`src/rtl/deserializer_pkg.sv`:
```
// Shared definitions for the serial-to-parallel deserializer:
// default sizes, the mod/bit-count width helper and the FSM state type.
package deserializer_pkg;

  localparam int DESER_DATA_W_DEFAULT   = 16;
  localparam int DESER_IDLE_GAP_DEFAULT = 4;

  // Width of the bit count / mod field: enough to hold 0..DATA_W-1.
  function automatic int deser_mod_w(input int data_w);
    return (data_w <= 2) ? 1 : $clog2(data_w);
  endfunction

  // IDLE: no bits of the current word held; COLLECT: 1..DATA_W-1 bits held.
  typedef enum logic {
    IDLE    = 1'b0,
    COLLECT = 1'b1
  } deser_state_e;

endpackage

```
`src/rtl/deser_gap_timer.sv`:
```
// Idle-gap timer for the deserializer flush feature (DESERIALIZER_FLUSH_EN).
// Counts idle cycles while a partial word is held and flags when IDLE_GAP
// idle cycles have elapsed. Saturates at IDLE_GAP until cleared.
module deser_gap_timer
  import deserializer_pkg::*;
#(
  parameter int IDLE_GAP = DESER_IDLE_GAP_DEFAULT
) (
  input  logic clk_i,
  input  logic arstn_i,
  input  logic inc_i,
  input  logic clr_i,
  output logic expired_o
);

  localparam int GAP_W = (IDLE_GAP < 1) ? 1 : $clog2(IDLE_GAP + 1);

  logic [GAP_W-1:0] r_gap;

  // Clear has priority; otherwise count idle cycles up to the limit.
  always_ff @(posedge clk_i or negedge arstn_i) begin
    if (!arstn_i) begin
      r_gap <= '0;
    end else if (clr_i) begin
      r_gap <= '0;
    end else if (inc_i && !expired_o) begin
      r_gap <= r_gap + 1'b1;
    end
  end

  assign expired_o = (r_gap == GAP_W'(IDLE_GAP));

endmodule

```
`src/rtl/deserializer.sv`:
```
// Serial-to-parallel deserializer, MSB first. Valid bits are placed directly
// at their final (left-aligned) position, so a flushed partial word already
// has its unused LSBs at zero. A complete word is registered onto the output
// together with a one-cycle valid pulse; outputs hold between pulses.
// Optional feature: define DESERIALIZER_FLUSH_EN to flush a partial word
// after IDLE_GAP idle cycles, reporting the number of valid MSBs on deser_mod_o.
module deserializer
  import deserializer_pkg::*;
#(
  parameter int DATA_W   = DESER_DATA_W_DEFAULT,
  parameter int IDLE_GAP = DESER_IDLE_GAP_DEFAULT
) (
  input  logic                           clk_i,
  input  logic                           arstn_i,
  input  logic                           data_i,
  input  logic                           data_val_i,
  output logic [DATA_W-1:0]              deser_data_o,
  output logic [deser_mod_w(DATA_W)-1:0] deser_mod_o,
  output logic                           deser_data_val_o,
  output logic                           busy_o
);

  localparam int CNT_W = deser_mod_w(DATA_W);

  deser_state_e      r_state;
  deser_state_e      w_state_next;
  logic [CNT_W-1:0]  r_cnt;
  logic [CNT_W-1:0]  w_cnt_next;
  logic [CNT_W-1:0]  w_idx;
  logic [DATA_W-1:0] r_shift;
  logic [DATA_W-1:0] w_shift_next;
  logic [DATA_W-1:0] w_word;
  logic [DATA_W-1:0] r_data;
  logic [DATA_W-1:0] w_data_next;
  logic              r_val;
  logic              w_val_next;
  logic              r_busy;
  logic              w_full;
  logic              w_flush;

  // Bit position (from the LSB) where the next valid bit lands.
  assign w_idx = CNT_W'(DATA_W - 1) - r_cnt;

  // Next-state and datapath: append a valid bit, emit on the last bit,
  // or emit the partial word when the gap timer asks for a flush.
  always_comb begin
    w_state_next = r_state;
    w_cnt_next   = r_cnt;
    w_shift_next = r_shift;
    w_data_next  = r_data;
    w_val_next   = 1'b0;
    w_full       = 1'b0;
    // A new word starts from zero so stale bits never leak into it.
    w_word       = (r_state == IDLE) ? '0 : r_shift;
    w_word[w_idx] = data_i;

    if (data_val_i) begin
      if (r_cnt == CNT_W'(DATA_W - 1)) begin
        w_full       = 1'b1;
        w_data_next  = w_word;
        w_val_next   = 1'b1;
        w_cnt_next   = '0;
        w_shift_next = '0;
        w_state_next = IDLE;
      end else begin
        w_cnt_next   = r_cnt + 1'b1;
        w_shift_next = w_word;
        w_state_next = COLLECT;
      end
    end else if (w_flush) begin
      w_data_next  = r_shift;
      w_val_next   = 1'b1;
      w_cnt_next   = '0;
      w_shift_next = '0;
      w_state_next = IDLE;
    end
  end

  // State and datapath registers.
  always_ff @(posedge clk_i or negedge arstn_i) begin
    if (!arstn_i) begin
      r_state <= IDLE;
      r_cnt   <= '0;
      r_shift <= '0;
      r_data  <= '0;
      r_val   <= 1'b0;
      r_busy  <= 1'b0;
    end else begin
      r_state <= w_state_next;
      r_cnt   <= w_cnt_next;
      r_shift <= w_shift_next;
      r_data  <= w_data_next;
      r_val   <= w_val_next;
      r_busy  <= (w_cnt_next != '0);
    end
  end

`ifdef DESERIALIZER_FLUSH_EN
  logic             w_gap_expired;
  logic [CNT_W-1:0] r_mod;

  deser_gap_timer #(
    .IDLE_GAP (IDLE_GAP)
  ) u_gap_timer (
    .clk_i     (clk_i),
    .arstn_i   (arstn_i),
    .inc_i     ((r_state == COLLECT) && !data_val_i),
    .clr_i     (data_val_i || w_flush),
    .expired_o (w_gap_expired)
  );

  // A valid bit in the expiry cycle wins: it is appended instead of flushing.
  assign w_flush = w_gap_expired && !data_val_i && (r_state == COLLECT);

  // Mod holds the bit count of a flushed word, 0 for a full word.
  always_ff @(posedge clk_i or negedge arstn_i) begin
    if (!arstn_i) begin
      r_mod <= '0;
    end else if (w_flush) begin
      r_mod <= r_cnt;
    end else if (w_full) begin
      r_mod <= '0;
    end
  end

  assign deser_mod_o = r_mod;
`else
  logic w_unused_gap;

  assign w_flush      = 1'b0;
  assign deser_mod_o  = '0;
  assign w_unused_gap = (IDLE_GAP != 0) || w_full;
`endif

  assign deser_data_o     = r_data;
  assign deser_data_val_o = r_val;
  assign busy_o           = r_busy;

endmodule

```
`config.mk`:
```
export PLATFORM = ihp-sg13g2
export DESIGN_NAME = deserializer
export DESIGN_NICKNAME = d
export VERILOG_FILES = /design/src/rtl/deserializer_pkg.sv /design/src/rtl/deser_gap_timer.sv /design/src/rtl/deserializer.sv
export SDC_FILE = /design/constraint.sdc
export NUM_CORES = 1
export LEC_CHECK = 0
export CAP_MARGIN = 20
export CORE_MARGIN = 30
export CORE_UTILIZATION = 50
export DETAILED_ROUTE_END_ITERATION = 12
export DONT_BUFFER_PORTS = 1
export GPL_ROUTABILITY_DRIVEN = 1
export PLACE_DENSITY = 0.72
export RECOVER_POWER = 50
export SYNTH_ARGS = -nofsm -noshare
export SYNTH_HDL_FRONTEND = slang
export SYNTH_SLANG_ARGS = --single-unit
```
`constraint.sdc`:
```
create_clock -name clk_i -period 3.3 [get_ports clk_i]
set_clock_uncertainty 0.2 [all_clocks]
set_input_delay 0.495 -clock clk_i [delete_from_list [all_inputs] [get_ports clk_i]]
set_output_delay 0.495 -clock clk_i [all_outputs]
set_load 0.01 [all_outputs]
```
==> results of run 1 <==
through the flow:
stage          utilization  cells  cell area [um2]  setup slack, ns
2_1_floorplan            -    216             3500             2.03
5_1_grt              0.532    227             3500             1.65
4_1_cts              0.532    227             3510             1.81
6_report             0.532    227             3500             1.71
3_5_place_dp         0.511    216             3370             1.60
3_3_place_gp         0.511    216             3370             1.64
worst max-delay path by stage:
stage / startpoint / endpoint / cells past startpoint
floorplan: data_val_i / deser_data_o[8] / 6
global placement: data_val_i / deser_data_o[9] / 7
detailed placement: data_val_i / deser_data_o[11] / 7
CTS: r_cnt[1] / deser_data_o[11] / 7
global route: r_cnt[0] / deser_data_o[11] / 7
finish: r_cnt[1] / deser_data_o[11] / 7
area by class of cell:
cell class,instances,share of cell area
repair buffers,19,0.0394
flip-flops and latches,38,0.531
inverters,29,0.0466
clock inverters,2,0.00311
multi-input cells,126,0.334
tie cells,4,0.00829
clock buffers,9,0.0373
registers in the layout (all words and copies together) (netlist names):
name and count:
busy_o 1, deser_data_o 16, deser_data_val_o 1, r_shift 15
r_state 1, r_cnt 4
cell usage after synthesis:
cell type / count
a22oi_1: 1
buf_4: 2
nor4_1: 1
nor2b_1: 4
nand4_1: 11
buf_1: 9
a21oi_1: 16
nand2b_1: 5
buf_2: 1
buf_8: 7
inv_4: 1
o21ai_1: 34
mux2_1: 1
and2_1: 10
dfrbpq_1: 38
nand3_1: 13
xor2_1: 3
a21oi_2: 2
nand2_2: 1
xnor2_1: 1
nor2_1: 7
nand2_1: 15
and3_2: 1
tielo: 1
inv_1: 28
cells by family after synthesis:
kind of cell | synth area share
muxes | 0.00522
AOI/OAI and AO/OA | 0.142
other | 0.00209
buffers and inverters | 0.124
and+or+nand+nor | 0.174
DFF | 0.536
xor gates and xnor gates | 0.0167
critical path, stage by stage, from the launching register on:
cell	delay, ns
dfrbpq_1	0.26
and3_1	0.23
nand2_1	0.15
inv_4	0.05
buf_1	0.14
buf_1	0.16
buf_1	0.18
o21ai_1	0.09
power groups by stage:
stage / clock network [mW] / logic, mW / registers (mW)
after floorplan: 0 / 0.339 / 0.943
after global placement: 0 / 0.320 / 0.996
after detailed placement: 0 / 0.330 / 0.997
after CTS: 0.210 / 0.331 / 0.990
after global routing: 0.224 / 0.371 / 1.00
final: 0.205 / 0.331 / 0.979
per-layer routing:
layer   GRT usage  share of wire
Metal3     0.0632           0.46
Metal4          0         0.0068
Metal2     0.0952           0.54
Metal5          0              0
layout by cell type (no fill, tap or decap), drive strengths merged, types with 3 or more instances in the layout:
cell type,instances
nor2,7
dfrbpq,38
a21oi,18
nand3,13
xor2,3
inv,31
nand2b,5
o21ai,34
tielo,4
nand2,16
buf,28
and2,10
nand4,11
nor2b,4
==> results.json, run 1 <==
{
  "status": "finished clean",
  "clock_latency_ns": 0.23,
  "timing.fmax_mhz": 627,
  "powerDensity_nw_per_um2": 432,
  "post_cts_resized": 0,
  "clk_transition_reported_paths_ns": 0.04,
  "hold_violations": 0,
  "start_util": 0.527,
  "finalSetupViolations": 0,
  "grt_max_degree": 39,
  "fin_crit_ns": 1.59,
  "total_power_mw": 1.51,
  "post-route-period-util": 0.483,
  "cts_buffer_depth": 2,
  "synth.largest_area_cell": "dfrbpq_1",
  "seqCellArea_um2": 1860,
  "gp_congestion": 0.490,
  "whs_path_depth": 2,
  "clockPowerShare": 0.135,
  "taps": 0,
  "drv_slew": 0,
  "p_sw_frac": 0.269,
  "post_drt_wl_per_cell_um": 24.7,
  "worst_setup_path_start_kind": "flip-flop",
  "hpwl_um": 4220,
  "pwr-share-comb": 0.218,
  "multi_input_area_um2": 1170,
  "nNetsFinal": 231,
  "hold_buffers": 0,
  "synthTopCellsByArea": "dfrbpq_1 (54%), o21ai_1 (8.9%), buf_8 (4.8%)",
  "antenna_found_initial": 0,
  "drt_iter0_drc": 82,
  "clock_sinks": 38,
  "post-synth-top-area-fraction": 0.536,
  "seq_power_share": 0.646,
  "die_h_um": 143,
  "drv_fanout": 0,
  "ys_warn_count": 1,
  "die_w_um": 143,
  "track_usage": 0.0387,
  "cts_buffers": 9,
  "ir_drop_v": 0.00298,
  "ff2ff_setup_slack_ns": 1.71,
  "nFillCells": 383,
  "port-buffer-count": 0,
  "cts_setup_buffers": 0,
  "route.metal3.wl_um": 2560,
  "routed_wl_um": 5610,
  "timing.slew.headroom": 0.893,
  "antenna_left": 0,
  "power_leakage_nw": 204,
  "rsz0062_at_grt": "false",
  "die_area_um2": 20600,
  "worst_hold_slack_ns": 0.0931,
  "worst_pin_slew_ns": 0.268,
  "syn_to_final_growth_pct": 0.836,
  "whs_endpoint": "r_shift[4]",
  "yosysUniqueCellTypes": 25,
  "core_um2": 6590,
  "netlist_area_um2": 3470,
  "root_buffer": "buf_4",
  "first_global_vias": 1385,
  "arrival_ns": 1.49,
  "power.internal_mw": 1.11,
  "diodes": 0,
  "metal4_length_um": 38,
  "path_class": "reg2reg",
  "yosysSeqAreaShare": 0.536,
  "grt.overflow.total": 0,
  "cp-end-kind": "flip-flop",
  "dr_total_vias": 1371,
  "drive_above_1_share": 0.0529,
  "power.switching_uw": 408,
  "vias_per_cell": 6.04,
  "io_pins": 26,
  "ys_ff_latch": 38,
  "postSynthCellCount": 213,
  "drv_cap": 0,
  "grt_pass1_wl_um": 8710,
  "hold_path_class": "reg2reg",
  "crit_required_ns": 3.20,
  "avgSynthCellArea_um2": 16.3,
  "row_count": 21,
  "cp_max_fo": 8,
  "r2r_cells": 7,
  "fin_setup_tns_ns": 0,
  "r2r-end": "deser_data_o[11]",
  "cts_max_level": 3,
  "dr.pass1.iters": 4,
  "drc": 0,
  "worstHoldStart": "r_shift[4]",
  "cts_tree": "done",
  "drt-metal2-wl_um": 3010,
  "reg2reg_from": "r_cnt[1]"
}
No activity file was read; power rests on OpenSTA's default activity.
==> run 2: changes to the inputs <==
--- a/config.mk
+++ b/config.mk
@@ -5,13 +5,14 @@
 export SDC_FILE = /design/constraint.sdc
 export NUM_CORES = 1
 export LEC_CHECK = 0
+export ABC_AREA = 1
 export CAP_MARGIN = 20
 export CORE_MARGIN = 30
 export CORE_UTILIZATION = 50
 export DETAILED_ROUTE_END_ITERATION = 12
 export DONT_BUFFER_PORTS = 1
 export GPL_ROUTABILITY_DRIVEN = 1
-export PLACE_DENSITY = 0.72
+export PLACE_DENSITY = 0.74
 export RECOVER_POWER = 50
 export SYNTH_ARGS = -nofsm -noshare
 export SYNTH_HDL_FRONTEND = slang
==> constraint.sdc (replaced) <==
create_clock -name clk_i -period 1.35 [get_ports clk_i]
set_clock_uncertainty 0.2 [all_clocks]
set_input_delay 0.2025 -clock clk_i [delete_from_list [all_inputs] [get_ports clk_i]]
set_output_delay 0.2025 -clock clk_i [all_outputs]
set_load 0.01 [all_outputs]
==> results.json, run 2 <==
{
  "status": "finished, violations left",
  "violations": "fanout limit",
  "track_usage": 0.0427,
  "hold_path_class": "reg2reg",
  "largest_reg_flops": 16,
  "vias_per_cell": 5.79,
  "power.internal_mw": 2.65,
  "grt_max_degree": 39,
  "worst_pin_slew_ns": 0.519,
  "drt_iter0_drc": 135,
  "start_util": 0.511,
  "seq_power_share": 0.637,
  "layout_common_cells": "nand2_1 (128), dfrbpq_1 (38), nand3_1 (36)",
  "r2r-end": "deser_data_o[12]",
  "postSynthCellCount": 248,
  "grt_pass1_wl_um": 9940,
  "drv_slew": 0,
  "ys_warn_count": 1,
  "placed_area_um2": 3570,
  "hpwl_um": 4530,
  "drive_above_1_share": 0.0963,
  "crit_start": "data_val_i",
  "yosysUniqueCellTypes": 18,
  "path_class": "in2reg",
  "synth.largest_area_cell": "dfrbpq_1",
  "antenna_found_initial": 0,
  "final_area_um2": 3800,
  "ir_drop_v": 0.0135,
  "clk_transition_reported_paths_ns": 0.04,
  "powerDensity_nw_per_um2": 957,
  "routed_wl_um": 6190,
  "metal4_length_um": 195,
  "die_h_um": 144,
  "cts_buffer_depth": 2,
  "power_leakage_nw": 215,
  "avgSynthCellArea_um2": 14.4,
  "final.setup.worst_slack_ns": 0.0175,
  "rsz0062_at_grt": "false",
  "fin_setup_tns_ns": 0,
  "highest_layer": "Metal4",
  "dr.pass1.iters": 4,
  "nNetsFinal": 274,
  "taps": 0,
  "crit_required_ns": 1.26,
  "post_drt_wl_per_cell_um": 22.9,
  "hold_violations": 0,
  "crit_end": "deser_data_o[12]",
  "worst_setup_path_start_kind": "primary input",
  "finalSetupViolations": 0,
  "diodes": 0,
  "die_area_um2": 20900,
  "yosys.cell_count.top_type": "nand2_1",
  "post-place-ws_ns": 0.107,
  "ys_ff_latch": 38,
  "worst_hold_slack_ns": 0.0957,
  "p_sw_frac": 0.273,
  "synth-main-ff-cell": "dfrbpq_1",
  "place_inst": 252,
  "post-synth-top-area-fraction": 0.522,
  "pwr-share-comb": 0.227,
  "port-buffer-count": 0,
  "route.metal3.wl_um": 2640,
  "cp-end-kind": "flip-flop",
  "ff2ff_setup_slack_ns": 0.10,
  "synthTopCellsByArea": "dfrbpq_1 (52%), nand2_1 (26%), nand3_1 (9.2%)",
  "die_w_um": 144,
  "drc": 0,
  "drv_cap": 0,
  "yosysSeqAreaShare": 0.522,
  "cts_max_level": 3,
  "row_count": 22,
  "fin_crit_ns": 1.33,
  "core_um2": 6990,
  "final_common_cell": "nand2_1",
  "antenna_left": 0,
  "first_global_vias": 1540,
  "io_pins": 26,
  "gp_congestion": 0.481,
  "drv_fanout": 1,
  "timing.slew.headroom": 0.793,
  "reg2reg_from": "r_cnt[1]",
  "netlist_area_um2": 3570,
  "dr_total_vias": 1563,
  "root_buffer": "buf_4",
  "cp_max_fo": 7,
  "syn_to_final_growth_pct": 6.56,
  "power.switching_uw": 992,
  "cts_buffers": 9,
  "cts_tree": "done",
  "r2r_cells": 6,
  "grt.overflow.total": 0,
  "ys_top_cells_by_count": "nand2_1 (128), dfrbpq_1 (38), nand3_1 (36)",
  "drt-metal2-wl_um": 3360,
  "clock_latency_ns": 0.23,
  "clock_sinks": 38,
  "final_cell_count_no_fill": 270,
  "post-route-period-util": 0.987,
  "arrival_ns": 1.24,
  "timing.fmax_mhz": 750,
  "clockPowerShare": 0.136
}
run 2: cell count changes in the layout (fill, tap and decap cells not counted), moves of 4 or more:
| cell | before | now |
|---|---|---|
| o21ai_1 | 34 | 0 |
| nand4_1 | 11 | 0 |
| and2_1 | 10 | 0 |
| buf_1 | 19 | 9 |
| nor2b_1 | 4 | 0 |
| nor2_2 | 0 | 7 |
| nand3_1 | 13 | 36 |
| dlygate4sd3_1 | 0 | 4 |
| nand2_1 | 16 | 128 |
| a21oi_1 | 16 | 1 |
| inv_1 | 30 | 13 |
run 2: timing repair:
action	CTS	global route
hold endpoints to repair	51	38
hold buffers	3	2
gates resized for setup	0	2
setup buffers	0	2
setup endpoints to repair	0	12
run 2: area by class of cell:
| class | count | area, um2 |
|---|---|---|
| repair buffers | 21 | 249 |
| clock buffers | 9 | 131 |
| clock inverters | 2 | 10.9 |
| tie cells | 4 | 29.0 |
| fillers | 394 | 3180 |
| inverters | 12 | 67.1 |
| flip-flops and latches | 38 | 1860 |
| multi-input cells | 184 | 1460 |
run 2: through the flow:
step / utilization / power, mW
after floorplan: - / 2.94
after global placement: 0.511 / 3.12
after detailed placement: 0.511 / 3.15
after CTS: 0.538 / 3.66
after global routing: 0.544 / 3.88
final: 0.544 / 3.64
run 2: power by group through the flow:
stage	logic (mW)	clock network, mW	registers, mW
floorplan	0.663	0	2.28
global placement	0.769	0	2.36
detailed placement	0.798	0	2.35
CTS	0.805	0.516	2.34
global route	0.946	0.558	2.37
finish	0.826	0.495	2.32
run 2: worst min path at each step:
stage,slack [ns],startpoint,to,depth (start not counted)
after floorplan,0.07,r_shift[10],r_shift[10],2
after global placement,0.08,r_shift[13],r_shift[13],2
after detailed placement,0.09,r_shift[3],r_shift[3],2
after CTS,-0.12,arstn_i,deser_data_val_o,0
after global routing,0.11,r_shift[6],r_shift[6],2
final,0.1,r_shift[3],r_shift[3],2
run 2: worst max-delay path, stage by stage:
cell and delay [ns]:
dlygate4sd3_1 0.36, nand3_1 0.16, nor2_2 0.14, buf_4 0.15
buf_8 0.09, nand3_1 0.09, nand2_1 0.05
run 2: kinds of logic after synthesis:
logic type                after synthesis  synth area share
and+or+nand+nor                       181             0.398
DFF                                    38             0.522
buffers and inverters                  25            0.0686
other                                   1           0.00203
AOI/OAI and AO/OA                       2           0.00610
xor gates and xnor gates                1           0.00407
run 2: per-layer routing:
layer   vias up  GRT usage
Metal1      837          -
Metal4        0          0
Metal3       32     0.0656
Metal2      694      0.110
Metal5        -          0
==> run 3: changes to the inputs <==
--- a/config.mk
+++ b/config.mk
@@ -7,12 +7,14 @@
 export LEC_CHECK = 0
 export ABC_AREA = 1
 export CAP_MARGIN = 20
+export CELL_PAD_IN_SITES_DETAIL_PLACEMENT = 1
+export CELL_PAD_IN_SITES_GLOBAL_PLACEMENT = 1
 export CORE_MARGIN = 30
-export CORE_UTILIZATION = 50
+export CORE_UTILIZATION = 43
 export DETAILED_ROUTE_END_ITERATION = 12
 export DONT_BUFFER_PORTS = 1
 export GPL_ROUTABILITY_DRIVEN = 1
-export PLACE_DENSITY = 0.74
+export PLACE_DENSITY = 0.8
 export RECOVER_POWER = 50
 export SYNTH_ARGS = -nofsm -noshare
 export SYNTH_HDL_FRONTEND = slang
==> results.json, run 3 (same netlist as run 2, synthesis figures left out) <==
{
  "clock_sinks": 38,
  "violations": "fanout limit",
  "drt-metal2-wl_um": 3940,
  "nFillCells": 595,
  "r2r-end": "deser_data_o[12]",
  "dr_total_vias": 1517,
  "fin_crit_ns": 1.27,
  "die_w_um": 151,
  "layout_common_cells": "nand2_1 (128), dfrbpq_1 (38), nand3_1 (36)",
  "total_power_mw": 3.64,
  "antenna_found_initial": 0,
  "track_usage": 0.0438,
  "placed_area_um2": 3510,
  "powerDensity_nw_per_um2": 979,
  "timing.slew.headroom": 0.788,
  "dr.pass1.iters": 4,
  "drv_slew": 0,
  "cts_buffer_depth": 2,
  "clk_transition_reported_paths_ns": 0.04,
  "grt_pass1_wl_um": 10700,
  "drive_above_1_share": 0.0865,
  "power_leakage_nw": 269,
  "hold_path_class": "in2reg",
  "first_global_vias": 1646,
  "nNetsFinal": 270,
  "core_um2": 8230,
  "post_drt_wl_per_cell_um": 25.6,
  "hold_violations": 0,
  "metal4_length_um": 42,
  "gp_congestion": 0.489,
  "fin_util": 0.452,
  "io_pins": 26,
  "diodes": 0,
  "port-buffer-count": 0,
  "drv_cap": 0,
  "route.metal3.wl_um": 2810,
  "r2r_cells": 5,
  "die_h_um": 151,
  "clock_latency_ns": 0.23,
  "drt_iter0_drc": 56,
  "crit_path_frequent_cell": "nand3_1",
  "drc": 0,
  "critical_path.cell_chain": "nand3_1, nor2_2, buf_1, nand3_1, nand2_1",
  "antenna_left": 0,
  "timing.fmax_mhz": 785,
  "crit_family": "simple AND/OR/NAND/NOR gates",
  "final_cell_count_no_fill": 266,
  "worst_pin_slew_ns": 0.531,
  "cts_tree": "done",
  "taps": 0,
  "grt_max_degree": 39,
  "post-route-period-util": 0.944,
  "final_common_cell": "nand2_1",
  "hpwl_um": 4910,
  "fin_setup_tns_ns": 0,
  "crit_required_ns": 1.26,
  "start_util": 0.434,
  "cts_buffers": 9,
  "cp-end-kind": "flip-flop",
  "crit_buf_inv": 1,
  "cts_max_level": 3,
  "vias_per_cell": 5.70,
  "syn_to_final_growth_pct": 4.22,
  "drv_fanout": 1,
  "cp.depth": 5,
  "final_area_um2": 3720,
  "ff2ff_setup_slack_ns": 0.08,
  "grt.overflow.total": 0,
  "finalSetupViolations": 0,
  "reg2reg_from": "r_cnt[0]",
  "largest_reg_flops": 16,
  "worst_setup_path_start_kind": "flip-flop",
  "arrival_ns": 1.19,
  "root_buffer": "buf_4",
  "critPathMaxStageDelay_ns": 0.26,
  "place_inst": 250,
  "die_area_um2": 22800,
  "ir_drop_v": 0.0106,
  "crit_start": "r_cnt[0]",
  "cp_max_fo": 7,
  "row_count": 24,
  "crit_end": "deser_data_o[12]",
  "status": "finished, violations left",
  "cp_slowest_cell": "dfrbpq_1",
  "routed_wl_um": 6800,
  "path_class": "reg2reg"
}
run 3: cell types whose count changed in the layout (fill, tap and decap cells not counted):
cell / delta
buf_2: +1
dlygate4sd3_1: -1
buf_4: -2
buf_8: -2
run 3: worst reg2reg max path: cells and delay by family (launching register included):
kind	cells	stage delay [ns]
AND/OR/NAND/NOR	4	0.49
flip-flops	1	0.26
buffers and inverters	1	0.19
run 3: layer usage:
layer | GRT usage | up-vias | share of wire
Metal5 | 0 | - | 0
Metal4 | 0 | 0 | 0.0062
Metal3 | 0.0644 | 8 | 0.41
Metal2 | 0.117 | 676 | 0.58
Metal1 | - | 833 | -
run 3: per-stage QoR:
stage	setup slack (ns)	hold WS, ns
5_1_grt	-0.0160	0.00906
3_5_place_dp	0.104	0.0838
2_1_floorplan	0.285	0.0715
6_report	0.0756	0.00545
4_1_cts	0.0618	-0.114
3_3_place_gp	0.166	0.0831
run 3: where the power goes:
part / total, mW / switching (mW) / internal, mW
logic: 0.797 / 0.528 / 0.268
clock network: 0.511 / 0.263 / 0.249
registers: 2.33 / 0.230 / 2.10
run 3: layout make-up:
cell class	instances	area, um2	share of cell area
Clock buffer	9	131	0.0351
Clock inverter	2	10.9	0.00293
Inverter	12	67.1	0.0180
Multi-Input combinational cell	184	1460	0.391
Sequential cell	38	1860	0.500
Tie cell	4	29.0	0.00780
Timing Repair Buffer	17	165	0.0444
run 3: how the worst min path moves through the flow:
stage | from | end | slack [ns] | cells after the start
after floorplan | r_shift[10] | r_shift[10] | 0.07 | 2
after global placement | r_shift[15] | r_shift[15] | 0.08 | 2
after detailed placement | r_shift[13] | r_shift[13] | 0.08 | 2
after CTS | arstn_i | busy_o | -0.11 | 0
after global routing | data_val_i | r_shift[12] | 0.009 | 3
final | data_i | r_shift[14] | 0.005 | 4
run 3: repair_timing:
action / CTS / global route
resized for setup: 0 / 1
hold endpoints to repair: 50 / 38
setup endpoints to repair: 0 / 3
hold buffers: 2 / 2
setup buffers: 0 / 1
